## src/rtl/alarm_pkg.sv

```systemverilog
`default_nettype none
// ============================================================================
// Module   : alarm_pkg
// Purpose  : Shared state encodings and timer interval codes for the car alarm.
// Revision : 1.0 - initial release
// ============================================================================
package alarm_pkg;

    typedef enum logic [2:0] {
        ST_ARMED       = 3'd0,
        ST_TRIGGERED   = 3'd1,
        ST_SOUND_ALARM = 3'd2,
        ST_ALARM_HOLD  = 3'd3,
        ST_DISARMED    = 3'd4,
        ST_WAIT_OPEN   = 3'd5,
        ST_WAIT_CLOSE  = 3'd6,
        ST_ARM_DELAY   = 3'd7
    } state_t;

    // Codes understood by time_parameters when selecting the interval to load.
    typedef enum logic [1:0] {
        SEL_ARM_DELAY       = 2'd0,
        SEL_DRIVER_DELAY    = 2'd1,
        SEL_PASSENGER_DELAY = 2'd2,
        SEL_ALARM_ON        = 2'd3
    } interval_t;

    localparam int c_exp_blank_default = 2;

endpackage : alarm_pkg
`default_nettype wire

```

## src/rtl/alarm_fsm_if.sv

```systemverilog
`default_nettype none
// ============================================================================
// Module   : alarm_fsm_if
// Purpose  : Control/status link between the alarm FSM and the interval timer.
// Revision : 1.0 - initial release
// ============================================================================
interface alarm_fsm_if;
    import alarm_pkg::*;

    interval_t interval_sel;
    logic      start_timer;
    logic      expired;
    logic      one_hz_enable;

    modport master (
        output interval_sel,
        output start_timer,
        input  expired,
        input  one_hz_enable
    );

    modport slave (
        input  interval_sel,
        input  start_timer,
        output expired,
        output one_hz_enable
    );

endinterface : alarm_fsm_if
`default_nettype wire

```

## src/rtl/timer_launch.sv

```systemverilog
`default_nettype none
// ============================================================================
// Module   : timer_launch
// Purpose  : Timer launch registers plus expired blanking after each launch.
// Revision : 1.0 - initial release
// ============================================================================
module timer_launch
    import alarm_pkg::*;
#(
    parameter int EXP_BLANK = c_exp_blank_default
) (
    input  wire       clock,
    input  wire       reset,
    input  wire       i_launch,
    input  interval_t i_launch_sel,
    input  wire       i_clear,
    input  wire       i_expired,
    output interval_t o_interval_sel,
    output logic      o_start_timer,
    output logic      o_expired_valid
);

    localparam int c_cnt_w = (EXP_BLANK > 1) ? $clog2(EXP_BLANK + 1) : 1;

    interval_t          r_interval_sel;
    logic               r_start_timer;
    logic [c_cnt_w-1:0] r_blank_cnt;

    always_ff @(posedge clock) begin
        if (reset) begin
            r_interval_sel <= SEL_ARM_DELAY;
            r_start_timer  <= 1'b0;
            r_blank_cnt    <= '0;
        end else begin
            r_start_timer <= i_launch;
            if (i_launch) begin
                r_interval_sel <= i_launch_sel;
                r_blank_cnt    <= c_cnt_w'(EXP_BLANK);
            end else if (i_clear) begin
                r_blank_cnt <= '0;
            end else if (r_blank_cnt != '0) begin
                r_blank_cnt <= r_blank_cnt - 1'b1;
            end
        end
    end

    // The timer reports expired while idle, so it is trusted only once the
    // freshly launched count has had time to load.
    assign o_expired_valid = i_expired && (r_blank_cnt == '0) && !r_start_timer;
    assign o_interval_sel  = r_interval_sel;
    assign o_start_timer   = r_start_timer;

endmodule : timer_launch
`default_nettype wire

```

## src/rtl/alarm_fsm.sv

```systemverilog
`default_nettype none
// ============================================================================
// Module   : alarm_fsm
// Purpose  : Main control FSM of the anti-theft car alarm.
// Revision : 1.0 - initial release
// ============================================================================
module alarm_fsm
    import alarm_pkg::*;
#(
    parameter int EXP_BLANK = c_exp_blank_default
) (
    input  wire         clock,
    input  wire         reset,
    input  wire         ignition,
    input  wire         driver_door,
    input  wire         passenger_door,
    input  wire         reprogram,
    alarm_fsm_if.master tmr,
    output logic        siren_enable,
    output logic        status_led
);

    state_t    r_state;
    state_t    w_next_state;
    logic      r_siren;
    logic      r_led;
    logic      w_siren_next;
    logic      w_led_next;
    logic      w_launch;
    logic      w_clear;
    interval_t w_launch_sel;
    logic      w_expired_valid;

    timer_launch #(
        .EXP_BLANK (EXP_BLANK)
    ) u_timer_launch (
        .clock           (clock),
        .reset           (reset),
        .i_launch        (w_launch),
        .i_launch_sel    (w_launch_sel),
        .i_clear         (w_clear),
        .i_expired       (tmr.expired),
        .o_interval_sel  (tmr.interval_sel),
        .o_start_timer   (tmr.start_timer),
        .o_expired_valid (w_expired_valid)
    );

    always_ff @(posedge clock) begin
        if (reset) begin
            r_state <= ST_ARMED;
            r_siren <= 1'b0;
            r_led   <= 1'b1;
        end else begin
            r_state <= w_next_state;
            r_siren <= w_siren_next;
            r_led   <= w_led_next;
        end
    end

    always_comb begin
        w_next_state = r_state;
        w_launch     = 1'b0;
        w_launch_sel = SEL_ARM_DELAY;
        w_clear      = 1'b0;
        if (reprogram) begin
            w_next_state = ST_ARMED;
            w_clear      = 1'b1;
        end else begin
            case (r_state)
                ST_ARMED: begin
                    if (driver_door) begin
                        w_next_state = ST_TRIGGERED;
                        w_launch     = 1'b1;
                        w_launch_sel = SEL_DRIVER_DELAY;
                    end else if (passenger_door) begin
                        w_next_state = ST_TRIGGERED;
                        w_launch     = 1'b1;
                        w_launch_sel = SEL_PASSENGER_DELAY;
                    end
                end
                ST_TRIGGERED: begin
                    if (ignition)             w_next_state = ST_DISARMED;
                    else if (w_expired_valid) w_next_state = ST_SOUND_ALARM;
                end
                ST_SOUND_ALARM: begin
                    if (ignition) begin
                        w_next_state = ST_DISARMED;
                    end else if (!driver_door && !passenger_door) begin
                        w_next_state = ST_ALARM_HOLD;
                        w_launch     = 1'b1;
                        w_launch_sel = SEL_ALARM_ON;
                    end
                end
                ST_ALARM_HOLD: begin
                    if (ignition)                        w_next_state = ST_DISARMED;
                    else if (driver_door || passenger_door) w_next_state = ST_SOUND_ALARM;
                    else if (w_expired_valid)            w_next_state = ST_ARMED;
                end
                ST_DISARMED: begin
                    if (!ignition) w_next_state = ST_WAIT_OPEN;
                end
                ST_WAIT_OPEN: begin
                    if (ignition)         w_next_state = ST_DISARMED;
                    else if (driver_door) w_next_state = ST_WAIT_CLOSE;
                end
                ST_WAIT_CLOSE: begin
                    if (ignition) begin
                        w_next_state = ST_DISARMED;
                    end else if (!driver_door) begin
                        w_next_state = ST_ARM_DELAY;
                        w_launch     = 1'b1;
                        w_launch_sel = SEL_ARM_DELAY;
                    end
                end
                ST_ARM_DELAY: begin
                    if (ignition)             w_next_state = ST_DISARMED;
                    else if (driver_door)     w_next_state = ST_WAIT_CLOSE;
                    else if (w_expired_valid) w_next_state = ST_ARMED;
                end
                default: w_next_state = ST_ARMED;
            endcase
        end
    end

    // Outputs are decoded from the next state so they change on the entry edge.
    always_comb begin
        w_siren_next = (w_next_state == ST_SOUND_ALARM) || (w_next_state == ST_ALARM_HOLD);
        w_led_next   = r_led;
        case (w_next_state)
            ST_ARMED, ST_SOUND_ALARM: w_led_next = 1'b1;
            ST_DISARMED:              w_led_next = 1'b0;
            ST_TRIGGERED, ST_ARM_DELAY: begin
                if ((w_next_state == r_state) && tmr.one_hz_enable) w_led_next = ~r_led;
            end
            default: w_led_next = r_led;
        endcase
    end

    assign siren_enable = r_siren;
    assign status_led   = r_led;

endmodule : alarm_fsm
`default_nettype wire

```

## src/flat_wrapper.sv

```systemverilog
// flat-port wrapper written by rule: the top's interface ports become plain ports
module alarm_fsm_flat import alarm_pkg::*;
#(
    parameter int EXP_BLANK = c_exp_blank_default
)
  (clock, reset, ignition, driver_door, passenger_door, reprogram, siren_enable, status_led, tmr_interval_sel, tmr_start_timer, tmr_expired, tmr_one_hz_enable);
  alarm_fsm_if tmr_i ();
  input  wire clock;
  input  wire reset;
  input  wire ignition;
  input  wire driver_door;
  input  wire passenger_door;
  input  wire reprogram;
  output logic siren_enable;
  output logic status_led;
  output wire logic [$bits(tmr_i.interval_sel)-1:0] tmr_interval_sel;
  output wire logic [$bits(tmr_i.start_timer)-1:0] tmr_start_timer;
  input wire logic [$bits(tmr_i.expired)-1:0] tmr_expired;
  input wire logic [$bits(tmr_i.one_hz_enable)-1:0] tmr_one_hz_enable;
  assign tmr_interval_sel = tmr_i.interval_sel;
  assign tmr_start_timer = tmr_i.start_timer;
  assign tmr_i.expired = tmr_expired;
  assign tmr_i.one_hz_enable = tmr_one_hz_enable;
  alarm_fsm #(.EXP_BLANK(EXP_BLANK)) u_core (.clock(clock), .reset(reset), .ignition(ignition), .driver_door(driver_door), .passenger_door(passenger_door), .reprogram(reprogram), .tmr(tmr_i), .siren_enable(siren_enable), .status_led(status_led));
endmodule
```

## config.mk

```make
export PLATFORM = ihp-sg13g2
export DESIGN_NAME = alarm_fsm_flat
export DESIGN_NICKNAME = d
export VERILOG_FILES = /design/src/rtl/alarm_pkg.sv /design/src/rtl/alarm_fsm_if.sv /design/src/rtl/timer_launch.sv /design/src/rtl/alarm_fsm.sv /design/src/flat_wrapper.sv
export SDC_FILE = /design/constraint.sdc
export NUM_CORES = 1
export LEC_CHECK = 0
export ABC_AREA = 1
export ABC_CLOCK_PERIOD_IN_PS = 1190
export BUFFER_PORTS_ARGS = -buffer_cell sg13g2_buf_2
export CAP_MARGIN = 20
export CORE_AREA = 18 18 81 84
export DETAILED_ROUTE_END_ITERATION = 10
export DIE_AREA = 0 0 99 102
export HOLD_SLACK_MARGIN = 0.15
export PLACE_DENSITY = 0.62
export SYNTH_ARGS = -nofsm -noshare
export SYNTH_HDL_FRONTEND = slang
export SYNTH_SLANG_ARGS = --single-unit
```

## constraint.sdc

```tcl
create_clock -name clock -period 1.19 [get_ports clock]
set_input_delay 0.0595 -clock clock [delete_from_list [all_inputs] [get_ports clock]]
set_output_delay 0.0595 -clock clock [all_outputs]
set_load 0.05 [all_outputs]
```

==> results of run 1 <==
## path summary, 6_finish.rpt
| check | start | to | slack, ns | cells after the start |
|---|---|---|---|---|
| max | u_core.r_state[1]$_SDFF_PP0_ | u_core.status_led$_SDFFE_PP1P_ | -0.008 | 11 |
| min | reprogram | u_core.u_timer_launch.o_start_timer$_SDFF_PP0_ | 0.15 | 4 |
| max reg2reg | u_core.r_state[1]$_SDFF_PP0_ | u_core.status_led$_SDFFE_PP1P_ | -0.008 | 11 |
| min reg2reg | u_core.u_timer_launch.o_interval_sel[0]$_SDFFE_PP0P_ | u_core.u_timer_launch.o_interval_sel[0]$_SDFFE_PP0P_ | 0.32 | 2 |
## power breakdown
| group | total [mW] | internal [mW] | switching, mW |
|---|---|---|---|
| logic | 0.125 | 0.0455 | 0.0792 |
| clock network | 0.123 | 0.0503 | 0.0726 |
| registers | 0.478 | 0.470 | 0.00856 |
## kinds of logic after synthesis
family	share of synthesized area [%]
AO/OA/AOI/OAI	4.630
XOR/XNOR	1.060
buffers and inverters	8.345
flip-flops	35.76
other	0.5298
AND/OR/NAND/NOR	49.67
## cells in the mapped netlist
cell / n
nor2_1: 13
tiehi: 1
a21oi_1: 1
a21oi_2: 1
nand2_1: 21
xnor2_1: 1
nand2_2: 8
nor3_1: 2
nor2b_2: 1
inv_4: 2
nor3_2: 4
dfrbpq_1: 10
inv_1: 13
nand3_1: 13
nor2_2: 8
inv_2: 3
o21ai_1: 2
nor2b_1: 2
a22oi_1: 2
nand2b_1: 3
## metal layers
layer | global-route usage, % | share of wire [%]
Metal5 | 0 | 0
Metal3 | 5.203 | 38
Metal4 | 0 | 5.5
Metal2 | 10.20 | 56
## sequential cells by signal, indices dropped and copies added (netlist names)
name / cells
u_core.u_timer_launch.o_start_timer: 1
u_core.u_timer_launch.r_blank_cnt: 2
u_core.status_led: 1
u_core.siren_enable: 1
u_core.r_state: 3
u_core.u_timer_launch.o_interval_sel: 2
## area by class of cell
class | count | share of cell area, %
clock buffers | 3 | 1.622
inverters | 18 | 6.811
multi-input cells | 82 | 45.62
flip-flops and latches | 10 | 29.84
tie cells | 10 | 4.324
repair buffers | 23 | 11.78
## repair_timing
item                                    CTS  global route
endpoints found under the setup margin    1             2
gates resized for setup                   2             6
setup buffers                             0             5
hold endpoints to repair                  7             0
pin swaps                                 1             7
hold buffers                              1             0
## worst reg2reg max path, stage delays in order (launching register included)
cell and delay [ns]:
dfrbpq_2 0.24, inv_4 0.05, nand3_1 0.05, nor2_1 0.05, nor2_2 0.05, nand3_1 0.17
buf_1 0.13, a21oi_2 0.11, nand2_1 0.07, nor2b_1 0.08, nand2_1 0.04, nand3_1 0.06
==> flow_summary.json, run 1 <==
{
  "cap_violations": 0,
  "cts.path.max_buffers": 2,
  "critPathSlowestCell": "dfrbpq_2",
  "drv_fanout": 0,
  "drt-wirelength-per-cell_um": 16.76,
  "cp.required_ns": 1.24,
  "row_count": 17,
  "layout_common_cells": "nand2_1, buf_2, inv_1, nand3_1, nor2_1",
  "crit_chain": "inv_4, nand3_1, nor2_1, nor2_2, nand3_1, buf_1, a21oi_2, nand2_1, nor2b_1, nand2_1, nand3_1",
  "hp-class": "input port to flip-flop",
  "cpLargestDelayFamily": "simple AND/OR/NAND/NOR gates",
  "rsz0062_at_grt": "true",
  "gp_congestion": 0.4713,
  "final_area_um2": 1678,
  "clk_latency_ns": 0.16,
  "metal3RoutedLength_um": 942,
  "critPathMaxFanout": 5,
  "period_share_pct": 100.7,
  "wl_metal4_um": 135,
  "core_um2": 4010,
  "setup_viol": 1,
  "whs_ns": 0.1513,
  "final.setup.tns_ns": -0.008249,
  "h-tree-depth": 1,
  "dpl.hpwl_mm": 1.975,
  "antenna_found_initial": 0,
  "cts_buffers": 3,
  "status": "finished with violations",
  "syn_area_um2": 1370,
  "grt_pass1_vias": 765,
  "numClockSinks": 10,
  "yosysTopAreaCellShare_pct": 35.76,
  "die_w_um": 99,
  "period_needed_ns": 1.198,
  "grt_start_max_net_pins": 9,
  "port_buffers": 12,
  "seq_area_um2": 500.8,
  "cp_num_buf_inv": 2,
  "p_leak_nw": 151.9,
  "yosysWarnings": 1,
  "grt_pass1_wl_mm": 4.140,
  "drv_slew": 0,
  "finalWorstSetupSlack_ns": -0.008249,
  "diodes": 0,
  "multi_input_area_um2": 765.7,
  "drt-metal2-wl_mm": 1.369,
  "critPathKind": "flip-flop to flip-flop",
  "dieArea_um2": 10100,
  "cts_root_buf": "buf_2",
  "cpPeakStageDelay_ns": 0.24,
  "fin_nets": 156,
  "nWellTaps": 0,
  "area_growth_syn_to_layout_pct": 22.52,
  "end_kind": "flip-flop",
  "placed_area_um2": 1580,
  "final_cells": 146,
  "dr.pass1.iters": 4,
  "ios": 13,
  "final_common_cell": "nand2_1",
  "fin_util_pct": 41.86,
  "yosys.area.top_type": "dfrbpq_1",
  "vias_per_cell": 5.158,
  "cts_tree": "done",
  "placed_cells": 137,
  "finClkSkew_ns": 0.0002602,
  "yosys_register_bits": 10,
  "clkTransAtPathRegs_ns": 0.06,
  "seq_area_frac_synth_pct": 35.76,
  "failed_checks": "setup timing",
  "grt_use_total_pct": 3.723,
  "cp-start-kind": "flip-flop",
  "drtIter0Drc": 52,
  "drt_wl_total_mm": 2.447,
  "pre_cts_ws_ns": -0.004021,
  "n_fill_cell": 263,
  "remaining_drc_errors": 0,
  "ir_drop_mv": 4.736,
  "total_power_uw": 726.1,
  "fmax_ghz": 0.8346,
  "worst_slew_pin_slew_ns": 0.2258,
  "vias": 753,
  "arrival_ns": 1.25,
  "finalHoldViolCount": 0,
  "drive_gt1_share_pct": 34.25,
  "drtAntennaViolNets": 0,
  "netlist-cell-type-count": 20,
  "synth_area_leaders": "dfrbpq_1, nand2_1, nand3_1",
  "grt_overflow": 0,
  "initial_core_util_pct": 34.16,
  "slew_headroom_pct": 90.99,
  "syn_avg_cell_area_um2": 12.34,
  "netlist_instances": 111,
  "power.density_nw_per_um2": 432.6,
  "die_height_um": 102,
  "path_common_cell": "nand3_1"
}
Note: power is estimated with default switching activity, not from simulation.
==> inputs of run 2 (changes only) <==
Settings changed: PLACE_DENSITY 0.62 to unset.
==> flow_summary.json, run 2 (same netlist as run 1, synthesis figures left out) <==
{
  "remaining_drc_errors": 0,
  "arrival_ns": 1.26,
  "pwr-share-seq_pct": 65.5,
  "final_area_um2": 1745,
  "vias": 806,
  "area_growth_syn_to_layout_pct": 27.42,
  "diodes": 0,
  "p_int_uw": 569.8,
  "hp-class": "input port to flip-flop",
  "cp-start-kind": "flip-flop",
  "r2r-end": "u_core.status_led$_SDFFE_PP1P_",
  "gp_congestion": 0.4545,
  "clkTransAtPathRegs_ns": 0.06,
  "fmax_ghz": 0.8176,
  "worst_slew_pin_slew_ns": 0.2462,
  "drt_wl_total_mm": 2.775,
  "ios": 13,
  "drtAntennaViolNets": 0,
  "r2r_cells": 13,
  "nWellTaps": 0,
  "vias_per_cell": 5.373,
  "largest_register": "u_core.r_state",
  "dieArea_um2": 10100,
  "finalWorstSetupSlack_ns": -0.03310,
  "clk_latency_ns": 0.16,
  "finClkSkew_ns": 0.004290,
  "slew_headroom_pct": 90.18,
  "drive_gt1_share_pct": 34.00,
  "h-tree-depth": 1,
  "regToRegSetupSlack_ns": -0.03,
  "drv_fanout": 0,
  "power.density_nw_per_um2": 418.6,
  "period_needed_ns": 1.223,
  "hold_end": "u_core.u_timer_launch.o_interval_sel[1]$_SDFFE_PP0P_",
  "grt_pass1_wl_mm": 4.226,
  "status": "finished with violations",
  "drv_slew": 0,
  "drt-wirelength-per-cell_um": 18.50,
  "holdPathStages": 5,
  "fin_nets": 160,
  "core_um2": 4010,
  "switching_share_pct": 22.00,
  "largest_register_ffs": 3,
  "cts.path.max_buffers": 2,
  "min_from": "passenger_door",
  "period_share_pct": 102.8,
  "cts_tree": "done",
  "critPathMaxFanout": 7,
  "end_kind": "flip-flop",
  "critPathKind": "flip-flop to flip-flop",
  "grt_pass1_vias": 749,
  "grt_start_max_net_pins": 8,
  "ir_drop_mv": 3.441,
  "dr.pass1.iters": 4,
  "grt_overflow": 0,
  "die_w_um": 99,
  "numClockSinks": 10,
  "cap_violations": 0,
  "fin_util_pct": 43.53,
  "finalHoldViolCount": 0,
  "clock_power_share_pct": 16.2,
  "cp.required_ns": 1.23,
  "grt_use_total_pct": 3.734,
  "failed_checks": "setup timing",
  "setup_viol": 1,
  "p_leak_nw": 150.0,
  "row_count": 17,
  "n_fill_cell": 253,
  "placed_cells": 134,
  "drtIter0Drc": 75,
  "r2r_start": "u_core.r_state[2]$_SDFF_PP0_",
  "initial_core_util_pct": 34.16,
  "cts_root_buf": "buf_2",
  "final.setup.tns_ns": -0.03310,
  "cts_buffers": 3,
  "layout_common_cells": "nand2_1, buf_2, inv_1, nand3_1, nor2_1",
  "total_power_uw": 730.6,
  "netSwitchingPower_uw": 160.7,
  "antenna_found_initial": 0,
  "die_height_um": 102,
  "comb_power_share_pct": 18.3,
  "dpl.hpwl_mm": 2.001,
  "rsz0062_at_grt": "true",
  "final_common_cell": "nand2_1",
  "port_buffers": 12,
  "final_cells": 150,
  "placed_area_um2": 1559
}
[run 2: changes by cell type in the layout (fill, tap and decap cells not counted), sizes merged]
| cell | before | now |
|---|---|---|
| buf | 25 | 26 |
| dlygate4sd3 | 1 | 4 |
[run 2: what timing repair did]
action                                 4_1_cts  5_1_grt
setup buffers                                1        9
endpoints found under the hold margin        7        0
gates resized for setup                      4        4
setup endpoints to repair                    1        1
hold buffers                                 4        0
pin swaps                                    3        5
[run 2: routing by layer]
layer	up-vias	wire (µm)	global-route usage, %
Metal1	422	-	-
Metal2	350	1646	10.86
Metal3	34	957	4.719
Metal4	0	171	0
Metal5	-	0	0
[run 2: final cells by class]
class                      instances  area (µm²)  area share [%]
timing repair buffer              27       261.3           14.97
sequential                        10       497.1           28.48
clock buffer                       3       27.22           1.559
inverter                          18       114.3           6.549
tie                               10       72.58           4.158
multi-input combinational         82       772.9           44.28
[run 2: how the worst max path moves through the flow]
stage                                                   startpoint                              to  slack (ns)  depth (start not counted)
finish                                u_core.r_state[2]$_SDFF_PP0_  u_core.status_led$_SDFFE_PP1P_       -0.03                         13
global route                          u_core.r_state[1]$_SDFF_PP0_  u_core.status_led$_SDFFE_PP1P_       -0.12                         14
CTS                                   u_core.r_state[1]$_SDFF_PP0_  u_core.status_led$_SDFFE_PP1P_      -0.004                         11
detailed placement                    u_core.r_state[1]$_SDFF_PP0_  u_core.status_led$_SDFFE_PP1P_       -0.05                         11
global placement                      u_core.r_state[2]$_SDFF_PP0_  u_core.status_led$_SDFFE_PP1P_        0.01                         12
floorplan           u_core.u_timer_launch.o_start_timer$_SDFF_PP0_  u_core.status_led$_SDFFE_PP1P_        0.01                         11
[run 2: stage by stage]
stage               hold slack (ns)  worst slack, ns
CTS                          0.1918        -0.003973
floorplan                    0.1154          0.01081
global route                 0.2567          -0.1152
detailed placement           0.2501         -0.05228
global placement             0.2495          0.01333
finish                       0.2401         -0.03310
[run 2: power groups by stage]
stage / combinational, mW / clock, mW / sequential (mW)
floorplan: 0.0665 / 0 / 0.498
global placement: 0.116 / 0 / 0.484
detailed placement: 0.117 / 0 / 0.485
CTS: 0.127 / 0.129 / 0.478
global route: 0.148 / 0.136 / 0.478
finish: 0.134 / 0.118 / 0.478
[run 2: critical path, stage by stage, from the launching register on]
cell and delay, ns:
dfrbpq_2 0.22, buf_1 0.09, nor3_2 0.15, nand2b_1 0.10
nand2_1 0.05, nor2b_2 0.05, nand2_2 0.03, nand2_2 0.05
nand2_2 0.04, nand2_2 0.07, nor2_2 0.07, nand2_2 0.06
nand3_1 0.04, nand3_1 0.09
==> inputs of run 3 (changes only) <==
Settings changed: PLACE_DENSITY_LB_ADDON set to 0.3.
==> flow_summary.json, run 3 (same netlist as run 1, synthesis figures left out) <==
{
  "area_growth_syn_to_layout_pct": 22.12,
  "regToRegSetupSlack_ns": 0.02,
  "remaining_drc_errors": 0,
  "whs_ns": 0.1568,
  "critPathMaxFanout": 5,
  "period_needed_ns": 1.168,
  "drive_gt1_share_pct": 34.48,
  "fin_util_pct": 41.72,
  "pwr-share-seq_pct": 66.3,
  "final_cells": 145,
  "drtAntennaViolNets": 0,
  "grt_pass1_wl_mm": 4.046,
  "r2r-end": "u_core.status_led$_SDFFE_PP1P_",
  "grt_pass1_vias": 714,
  "grt_util_metal4_pct": 0,
  "largest_register": "u_core.r_state",
  "slew_headroom_pct": 91.18,
  "holdPathStages": 4,
  "vias_per_cell": 4.972,
  "layout_common_cells": "nand2_1, buf_2, nor2_1, nand3_1, inv_1",
  "placed_cells": 137,
  "hold_end": "u_core.u_timer_launch.o_start_timer$_SDFF_PP0_",
  "gp_congestion": 0.4714,
  "min_from": "reprogram",
  "top_usage_layer": "Metal2",
  "largest_register_ffs": 3,
  "status": "completed",
  "clock_power_share_pct": 16.5,
  "final_common_cell": "nand2_1",
  "cap_violations": 0,
  "dpl.hpwl_mm": 2.003,
  "clkTransAtPathRegs_ns": 0.06,
  "row_count": 17,
  "drv_slew": 0,
  "placed_area_um2": 1580,
  "ios": 13,
  "dr.pass1.iters": 4,
  "total_power_uw": 722.0,
  "die_height_um": 102,
  "h-tree-depth": 1,
  "rsz0062_at_grt": "true",
  "final_area_um2": 1673,
  "antenna_found_initial": 0,
  "netSwitchingPower_uw": 157.2,
  "drt_wl_total_mm": 2.439,
  "critPathKind": "flip-flop to flip-flop",
  "cp.required_ns": 1.23,
  "dieArea_um2": 10100,
  "power.density_nw_per_um2": 431.6,
  "finalHoldViolCount": 0,
  "cts.path.max_buffers": 2,
  "r2r_cells": 11,
  "hp-class": "input port to flip-flop",
  "grt_start_max_net_pins": 9,
  "grtUsagemetal2_pct": 10.25,
  "port_buffers": 12,
  "setup_viol": 0,
  "period_share_pct": 98.12,
  "diodes": 0,
  "p_leak_nw": 148.7,
  "p_int_uw": 564.7,
  "grt_overflow": 0,
  "drt-wirelength-per-cell_um": 16.82,
  "fin_nets": 155,
  "cts_buffers": 3,
  "pre_cts_ws_ns": -0.0004777,
  "switching_share_pct": 21.77,
  "core_um2": 4010,
  "grt_use_metal3_pct": 4.980,
  "clk_latency_ns": 0.16,
  "cts_tree": "done",
  "r2r_start": "u_core.r_state[1]$_SDFF_PP0_",
  "vias": 721,
  "comb_power_share_pct": 17.1,
  "ir_drop_mv": 4.393,
  "cts_root_buf": "buf_2",
  "final.setup.tns_ns": 0,
  "initial_core_util_pct": 34.16,
  "drtIter0Drc": 61,
  "die_w_um": 99,
  "cp-start-kind": "flip-flop",
  "grt_use_total_pct": 3.671,
  "numClockSinks": 10,
  "drv_fanout": 0,
  "finClkSkew_ns": 0.001278,
  "fmax_ghz": 0.8564,
  "nWellTaps": 0,
  "worst_slew_pin_slew_ns": 0.2211,
  "arrival_ns": 1.21,
  "end_kind": "flip-flop",
  "finalWorstSetupSlack_ns": 0.02236
}
-- run 3: cell types whose count changed in the layout (fill, tap and decap cells not counted), moves of 2 or more --
cell	delta
dfrbpq_1	-2
nand2_2	-2
dfrbpq_2	+2
nand2_1	+2
dlygate4sd3_1	-3
-- run 3: layout make-up --
type | instances | area (µm²)
Clock buffer | 3 | 27.22
Multi-Input combinational cell | 82 | 765.7
Tie cell | 10 | 72.58
Fill cell | 280 | 2337
Inverter | 18 | 116.1
Timing Repair Buffer | 22 | 190.5
Sequential cell | 10 | 500.8
-- run 3: worst max-delay path: stages (launching register included) --
cell	delay [ns]
dfrbpq_2	0.25
inv_4	0.05
nand3_1	0.05
nor2_1	0.05
nor2_2	0.04
nand3_1	0.16
buf_1	0.12
a21oi_2	0.10
nand2_1	0.07
nor2b_1	0.08
nand2_1	0.04
nand3_1	0.06
-- run 3: per-layer routing --
| metal | vias up | wire length [µm] |
|---|---|---|
| Metal1 | 411 | - |
| Metal2 | 292 | 1407 |
| Metal3 | 18 | 931 |
| Metal4 | 0 | 100 |
| Metal5 | - | 0 |
-- run 3: what timing repair did --
item | in CTS | in global routing
setup buffers | 0 | 4
hold buffers | 1 | 0
resized for setup | 3 | 5
endpoints found under the setup margin | 1 | 1
hold endpoints to repair | 7 | 0
pin swaps | 1 | 5
-- run 3: how the worst max path moves through the flow --
stage / start / end / slack [ns] / cells after the start
finish: u_core.r_state[1]$_SDFF_PP0_ / u_core.status_led$_SDFFE_PP1P_ / 0.02 / 11
global route: u_core.u_timer_launch.r_blank_cnt[0]$_SDFFE_PP0P_ / u_core.status_led$_SDFFE_PP1P_ / -0.12 / 10
CTS: u_core.u_timer_launch.r_blank_cnt[0]$_SDFFE_PP0P_ / u_core.status_led$_SDFFE_PP1P_ / 0.02 / 12
global placement: u_core.r_state[1]$_SDFF_PP0_ / u_core.status_led$_SDFFE_PP1P_ / 0.02 / 10
floorplan: u_core.u_timer_launch.o_start_timer$_SDFF_PP0_ / u_core.status_led$_SDFFE_PP1P_ / 0.01 / 11
detailed placement: u_core.r_state[0]$_SDFF_PP0_ / u_core.status_led$_SDFFE_PP1P_ / -0.0005 / 11
-- run 3: power by group through the flow --
stage	logic, mW	clock network [mW]	registers [mW]
2_1_floorplan	0.0665	0	0.498
3_3_place_gp	0.118	0	0.483
4_1_cts	0.121	0.125	0.477
3_5_place_dp	0.118	0	0.484
6_report	0.124	0.119	0.479
5_1_grt	0.140	0.139	0.479
